**src/rtl/combat_controller.sv**
```systemverilog
// Round sequencer and health/damage datapath for a one-on-one fight.
// Optional hero regeneration is built when COMBAT_REGEN_EN is defined.
module combat_controller #(
  parameter logic [7:0] MAX_HP    = 8'd20,
  parameter logic [7:0] DMG_PUNCH = 8'd2,
  parameter logic [7:0] DMG_KICK  = 8'd3,
  parameter logic [5:0] IFRAMES   = 6'd30,
  parameter logic [7:0] KO_FRAMES = 8'd120
`ifdef COMBAT_REGEN_EN
  ,
  parameter logic [7:0] REGEN_FRAMES = 8'd60
`endif
) (
  input  logic       Clk,
  input  logic       Reset,
  input  logic       FrameTick,
  input  logic       Start,
  input  logic       HitH,
  input  logic       HitH_kind,
  input  logic       HitE,
  input  logic       HitE_kind,
  output logic       HitH_ack,
  output logic       HitE_ack,
  output logic [7:0] HealthH,
  output logic [7:0] HealthE,
  output logic       DeathH,
  output logic       DeathE,
  output logic       InvulnH,
  output logic       InvulnE,
  output logic [1:0] RoundState
);

  typedef enum logic [1:0] {
    IDLE    = 2'b00,
    FIGHT   = 2'b01,
    KO_HOLD = 2'b10,
    OVER    = 2'b11
  } state_t;

  state_t     state;
  state_t     state_nx;
  logic       reload;
  logic       ptr_e;
  logic       req_h;
  logic       req_e;
  logic       gnt_h;
  logic       gnt_e;
  logic       land_h;
  logic       land_e;
  logic       ko_now;
  logic       kind;
  logic [7:0] dmg;
  logic [7:0] hp_tgt;
  logic [7:0] hp_new;
  logic [5:0] inv_h;
  logic [5:0] inv_e;
  logic [7:0] ko_cnt;

  assign InvulnH    = (inv_h != 6'd0);
  assign InvulnE    = (inv_e != 6'd0);
  assign RoundState = state;

  // Round-robin arbitration and the shared saturating damage path
  always_comb begin
    req_h  = HitH & ~HitH_ack & (state == FIGHT);
    req_e  = HitE & ~HitE_ack & (state == FIGHT);
    gnt_h  = req_h & (~req_e | ~ptr_e);
    gnt_e  = req_e & (~req_h | ptr_e);
    kind   = gnt_h ? HitH_kind : HitE_kind;
    dmg    = kind ? DMG_KICK : DMG_PUNCH;
    hp_tgt = gnt_h ? HealthH : HealthE;
    hp_new = (dmg >= hp_tgt) ? 8'd0 : hp_tgt - dmg;
    land_h = gnt_h & ~InvulnH;
    land_e = gnt_e & ~InvulnE;
    ko_now = (land_h | land_e) & (hp_new == 8'd0);
  end

`ifdef COMBAT_REGEN_EN
  logic [7:0] regen_cnt;
  logic       regen_step;
  logic       regen_tick;

  assign regen_step = (state == FIGHT) & FrameTick & ~InvulnH;
  assign regen_tick = regen_step &
                      (regen_cnt == REGEN_FRAMES - 8'd1);

  // Frame counter pacing hero regeneration while vulnerable
  always_ff @(posedge Clk) begin
    if (Reset || reload) begin
      regen_cnt <= 8'd0;
    end else if (regen_tick) begin
      regen_cnt <= 8'd0;
    end else if (regen_step) begin
      regen_cnt <= regen_cnt + 8'd1;
    end
  end
`endif

  // Round state register
  always_ff @(posedge Clk) begin
    if (Reset) begin
      state <= IDLE;
    end else begin
      state <= state_nx;
    end
  end

  // Round next-state and reload decision
  always_comb begin
    state_nx = state;
    reload   = 1'b0;
    unique case (state)
      IDLE: begin
        if (Start) begin
          state_nx = FIGHT;
          reload   = 1'b1;
        end
      end
      FIGHT: begin
        if (ko_now) begin
          state_nx = KO_HOLD;
        end
      end
      KO_HOLD: begin
        if (FrameTick && ko_cnt == KO_FRAMES - 8'd1) begin
          state_nx = OVER;
        end
      end
      OVER: begin
        if (Start) begin
          state_nx = FIGHT;
          reload   = 1'b1;
        end
      end
    endcase
  end

  // Acks, pointer, health, death flags and frame counters
  always_ff @(posedge Clk) begin
    if (Reset) begin
      HitH_ack <= 1'b0;
      HitE_ack <= 1'b0;
      ptr_e    <= 1'b0;
      HealthH  <= MAX_HP;
      HealthE  <= MAX_HP;
      DeathH   <= 1'b0;
      DeathE   <= 1'b0;
      inv_h    <= 6'd0;
      inv_e    <= 6'd0;
      ko_cnt   <= 8'd0;
    end else begin
      HitH_ack <= gnt_h;
      HitE_ack <= gnt_e;
      if (gnt_h || gnt_e) begin
        ptr_e <= gnt_h;
      end
      if (land_h) begin
        HealthH <= hp_new;
        DeathH  <= (hp_new == 8'd0);
      end
`ifdef COMBAT_REGEN_EN
      else if (regen_tick && HealthH < MAX_HP) begin
        HealthH <= HealthH + 8'd1;
      end
`endif
      if (land_e) begin
        HealthE <= hp_new;
        DeathE  <= (hp_new == 8'd0);
      end
      if (land_h) begin
        inv_h <= IFRAMES;
      end else if (FrameTick && InvulnH) begin
        inv_h <= inv_h - 6'd1;
      end
      if (land_e) begin
        inv_e <= IFRAMES;
      end else if (FrameTick && InvulnE) begin
        inv_e <= inv_e - 6'd1;
      end
      if (state == KO_HOLD && FrameTick) begin
        ko_cnt <= ko_cnt + 8'd1;
      end
      if (reload) begin
        ptr_e   <= 1'b0;
        HealthH <= MAX_HP;
        HealthE <= MAX_HP;
        DeathH  <= 1'b0;
        DeathE  <= 1'b0;
        inv_h   <= 6'd0;
        inv_e   <= 6'd0;
        ko_cnt  <= 8'd0;
      end
    end
  end

endmodule

```
**config.mk**
```make
export PLATFORM = ihp-sg13g2
export DESIGN_NAME = combat_controller
export DESIGN_NICKNAME = d
export VERILOG_FILES = /design/src/rtl/combat_controller.sv
export SDC_FILE = /design/constraint.sdc
export NUM_CORES = 1
export LEC_CHECK = 0
export BUFFER_PORTS_ARGS = -buffer_cell sg13g2_buf_2
export CAP_MARGIN = 25
export CORE_UTILIZATION = 50
export CTS_CLUSTER_DIAMETER = 30
export CTS_CLUSTER_SIZE = 8
export DETAILED_ROUTE_END_ITERATION = 8
export GPL_TIMING_DRIVEN = 0
export HOLD_SLACK_MARGIN = 0.05
export PLACE_DENSITY = 0.7
export REMOVE_ABC_BUFFERS = 1
export SLEW_MARGIN = 20
export SYNTH_ARGS = -nofsm -noshare
export SYNTH_HDL_FRONTEND = slang
export SYNTH_SLANG_ARGS = --single-unit
```
**constraint.sdc**
```tcl
create_clock -name Clk -period 3.28 [get_ports Clk]
set_input_delay 0.656 -clock Clk [delete_from_list [all_inputs] [get_ports Clk]]
set_output_delay 0.656 -clock Clk [all_outputs]
set_load 0.01 [all_outputs]
```
==> impl_table.tex <==
\begin{tabular}{lr}
\hline
Metric & Value \\
\hline
\multicolumn{2}{l}{\textbf{CTS}} \\
\quad Clock tree root driver cell & buf\_4 \\
\quad Longest Clk Path Bufs & 2 \\
\quad Post-CTS Hold Fix Bufs & 0 \\
\quad Number of levels in the clock H-tree & 3 \\
\quad TritonCTS clock tree & built \\
\quad Clock transition at path regs & 0.05 ns \\
\quad Insertion delay to the later sink of the worst-skew pair & 0.23 ns \\
\quad CTS sink count & 43 \\
\quad Number of gates resized after cts & 0 \\
\quad Number of buffers added by the clock tree synthesis step & 9 \\
\quad Number of buffers inserted to repair setup after CTS & 0 \\
\multicolumn{2}{l}{\textbf{Timing}} \\
\quad Final clock skew & 0.00411 ns \\
\quad Post-layout minimum cycle time & 1.76 ns \\
\quad Peak Freq & 569 MHz \\
\quad Final Setup Violations & 0 \\
\quad Worst max-slew margin expressed relative to the limit & 88.9\% \\
\quad Final critical-path setup slack & 1.52 ns \\
\quad Hold Violations, Final & 0 \\
\quad Slew Limit Fails & 0 \\
\quad Portion of the clock cycle consumed by the worst path in the final layout & 53.6\% \\
\quad Post-route setup TNS & 0 ns \\
\quad Number of max-fanout violations in the final report & 0 \\
\quad Worst Max-Slew Pin Slew & 0.278 ns \\
\quad Unrepaired setup endpoints after global routing & false \\
\multicolumn{2}{l}{\textbf{Synth}} \\
\quad Share of synthesized cell area in and, or, nand and nor gates & 25.5\% \\
\quad Distinct cell type count of the synthesized netlist & 35 \\
\quad Combinational family with the most area after synthesis & simple AND/OR/NAND/NOR gates \\
\quad Per-instance average area after synthesis & 16.4 sq um \\
\quad Total of flip-flops plus latches after synthesis & 43 \\
\quad Fraction of the yosys area taken by sequential cells & 47.4\% \\
\quad Post-synth design cell area & 4440 sq um \\
\quad Synthesized-area fraction occupied by ao, oa, aoi and oai cells & 12.5\% \\
\quad Number of synthesis warnings & 1 \\
\quad Mux contribution to synthesized area & 4.94\% \\
\quad Xor/xnor cell area share of the yosys netlist & 5.88\% \\
\quad Gate Count Post-Synth & 271 \\
\multicolumn{2}{l}{\textbf{Floorplan}} \\
\quad Horizontal die dimension & 129 microns \\
\quad Area of the core & 8490 sq um \\
\quad Top Ports & 32 \\
\quad Number of rows in the core area & 24 \\
\quad Initial standard-cell utilization of the core & 52.3\% \\
\quad Total die area & 16700 sq um \\
\quad Tapcells inserted & 0 \\
\quad Die height & 129 microns \\
\multicolumn{2}{l}{\textbf{Placed design}} \\
\quad Number of I/O port buffers & 31 \\
\quad Placed inst area & 5020 sq um \\
\quad Pre-CTS setup slack & 1.29 ns \\
\quad RD Place Congestion & 0.486 \\
\quad Hpwl dp & 6070 microns \\
\multicolumn{2}{l}{\textbf{Power}} \\
\quad Net switching share of the total power & 24.4\% \\
\quad PwrDens & 267 nW/um\^{}2 \\
\quad Share of total power in sequential cells & 58.4\% \\
\quad Highest ir drop seen on vdd & 4.33 mV \\
\quad Portion of total power attributed to the clock network & 16.5\% \\
\quad Static leakage & 222 nW \\
\quad Cell-internal power & 0.00104 W \\
\quad NetSw & 0.000338 W \\
\quad Combinational group share of total power & 25.1\% \\
\multicolumn{2}{l}{\textbf{Global route}} \\
\quad Tot GR Track Use & 7.02\% \\
\quad Number of antenna violations at the first check in global routing & 0 \\
\quad Total overflow reported by the global router & 0 \\
\quad Global-route wire length before repair & 12900 microns \\
\quad Via count of the first global-routing pass & 2092 \\
\quad Pin count of the biggest net entering global routing & 9 \\
\multicolumn{2}{l}{\textbf{Setup path}} \\
\quad Data arrival time of the critical path & 1.87 ns \\
\quad Worst path required time & 3.39 ns \\
\quad Type of origin of the critical path & input port \\
\quad Crit Path Category & in2reg \\
\quad Worst setup EP type & flop \\
\quad FF-to-FF setup slack & 1.75 ns \\
\quad CP Max Fanout & 8 \\
\multicolumn{2}{l}{\textbf{Run status}} \\
\quad Status & finished clean \\
\multicolumn{2}{l}{\textbf{Route}} \\
\quad Iteration-0 DRC Markers & 93 \\
\quad Drt first pass iters & 4 \\
\quad Number of nets with antenna violations after routing & 0 \\
\quad Via density per instance & 5.73 \\
\quad Remaining routing DRC violations & 0 \\
\quad Routed vias & 2081 \\
\quad Routed wire per std cell & 22.0 microns \\
\quad Final Routed Wirelength & 7990 microns \\
\multicolumn{2}{l}{\textbf{Final layout}} \\
\quad Number of inserted diodes & 0 \\
\quad Post-route cell area & 5170 sq um \\
\quad Growth of design area from synthesis to finish & 16.5\% \\
\quad Proportion of layout cells with a drive suffix above 1 & 12.9\% \\
\quad Final-stage net count & 368 \\
\multicolumn{2}{l}{\textbf{Run}} \\
\quad Max-capacitance violation count & 0 \\
\multicolumn{2}{l}{\textbf{Hold path}} \\
\quad Type of the worst min-delay path & reg2reg \\
\hline
\end{tabular}
[power by group through the flow]
| stage | Combinational (W) | Clock [W] | Sequential (W) |
|---|---|---|---|
| 2_1_floorplan | 0.000253 | 0 | 0.000809 |
| 3_3_place_gp | 0.000326 | 0 | 0.000815 |
| 3_5_place_dp | 0.000346 | 0 | 0.000815 |
| 4_1_cts | 0.000348 | 0.000235 | 0.000806 |
| 5_1_grt | 0.000383 | 0.000250 | 0.000812 |
| 6_report | 0.000347 | 0.000228 | 0.000807 |
[per-layer routing]
metal   part of all wire, %  global-route usage [%]  routed length [microns]  up-vias
Metal1                    -                       -                        -     1115
Metal2                   54                    18.1                     4300      920
Metal3                   43                    10.8                     3460       44
Metal4                  2.8                       0                      220        2
Metal5                0.075                       0                        6        -
[worst max-delay path, stage by stage]
cell and delay [ns]:
buf_2 0.05, nor2b_1 0.16, and3_1 0.19, buf_1 0.21
nand2b_1 0.09, buf_1 0.13, buf_1 0.17, o21ai_1 0.12
nand3_1 0.08
[final timing paths]
path / startpoint / end / depth (start not counted)
setup / recovery: HitH / HealthH[4] / 9
hold / removal: inv_h[5] / inv_h[5] / 2
setup reg to reg: RoundState[0] / HealthH[4] / 8
hold reg to reg: inv_h[5] / inv_h[5] / 2
[state kept, by name (all words and copies together), names as in the netlist]
register	flops
DeathE	1
RoundState	2
ko_cnt	8
HealthH	8
DeathH	1
ptr_e	1
inv_h	6
HitH_ack	1
inv_e	6
HealthE	8
HitE_ack	1
[kinds of logic after synthesis]
| logic type | Yosys count |
|---|---|
| mux | 12 |
| flops | 43 |
| buf+inv | 17 |
| compound gates | 58 |
| other cells | 1 |
| simple gates | 122 |
| xor+xnor | 18 |
[cells in the mapped netlist]
cell	number	area, sq um
buf_1	7	50.8
mux2_2	1	20.0
xor2_1	9	131
mux2_1	11	200
nor2b_1	8	72.6
and3_1	2	25.4
or2_1	3	27.2
nand4_1	3	32.7
or2_2	1	10.9
nor2b_2	1	12.7
buf_16	1	45.4
inv_1	6	32.7
a21oi_1	35	318
dfrbpq_1	43	2110
buf_2	2	18.1
nand3b_1	6	76.2
nand3_1	19	172
a221oi_1	1	14.5
o21ai_1	15	136
and2_1	4	36.3
nand2_1	14	102
or3_1	4	50.8
tiehi	1	7.26
nor4_1	3	32.7
or3_2	1	14.5
or4_1	3	43.5
nand2b_1	11	99.8
nand2_2	1	10.9
nor3_2	2	32.7
a22oi_1	2	21.7
nor2_1	26	189
nor3_1	10	90.7
buf_4	1	14.5
xnor2_1	9	131
a21o_1	5	63.5
[placed cells by master, fill, tap and decap left out, types with 2 or more instances in the layout]
| cell | Yosys | final |
|---|---|---|
| and2_1 | 4 | 4 |
| a22oi_1 | 2 | 2 |
| nor4_1 | 3 | 3 |
| inv_1 | 6 | 11 |
| nand4_1 | 3 | 3 |
| nor3_1 | 10 | 10 |
| o21ai_1 | 15 | 15 |
| nand3_1 | 19 | 19 |
| buf_2 | 2 | 31 |
| xnor2_1 | 9 | 9 |
| and3_1 | 2 | 2 |
| buf_4 | 1 | 9 |
| mux2_1 | 11 | 11 |
| or3_1 | 4 | 4 |
| a21oi_1 | 35 | 35 |
| tiehi | 1 | 43 |
| nand2_1 | 14 | 14 |
| a21o_1 | 5 | 5 |
| nand3b_1 | 6 | 6 |
| xor2_1 | 9 | 9 |
| nor2_1 | 26 | 26 |
| nor3_2 | 2 | 2 |
| nand2b_1 | 11 | 11 |
| buf_1 | 7 | 16 |
| nor2b_1 | 8 | 8 |
| or4_1 | 3 | 3 |
| or2_1 | 3 | 3 |
| dfrbpq_1 | 43 | 43 |
[per-stage QoR]
step | hold slack (ns) | util, % | total power (W) | std cells
6_report | 0.288 | 60.9 | 0.00138 | 363
5_1_grt | 0.306 | 60.9 | 0.00145 | 363
4_1_cts | 0.292 | 60.9 | 0.00139 | 363
2_1_floorplan | 0.247 | - | 0.00106 | 302
3_5_place_dp | 0.278 | 59.1 | 0.00116 | 349
3_3_place_gp | 0.256 | 57.7 | 0.00114 | 333
[area by class of cell]
class                   count  area [sq um]
fillers                   480          3320
multi-input cells         210          2170
flip-flops and latches     43          2110
repair buffers             47           397
tie cells                  43           312
clock buffers               9           131
inverters                   6          32.7
clock inverters             5          27.2
(Power assumes the default switching activity.)
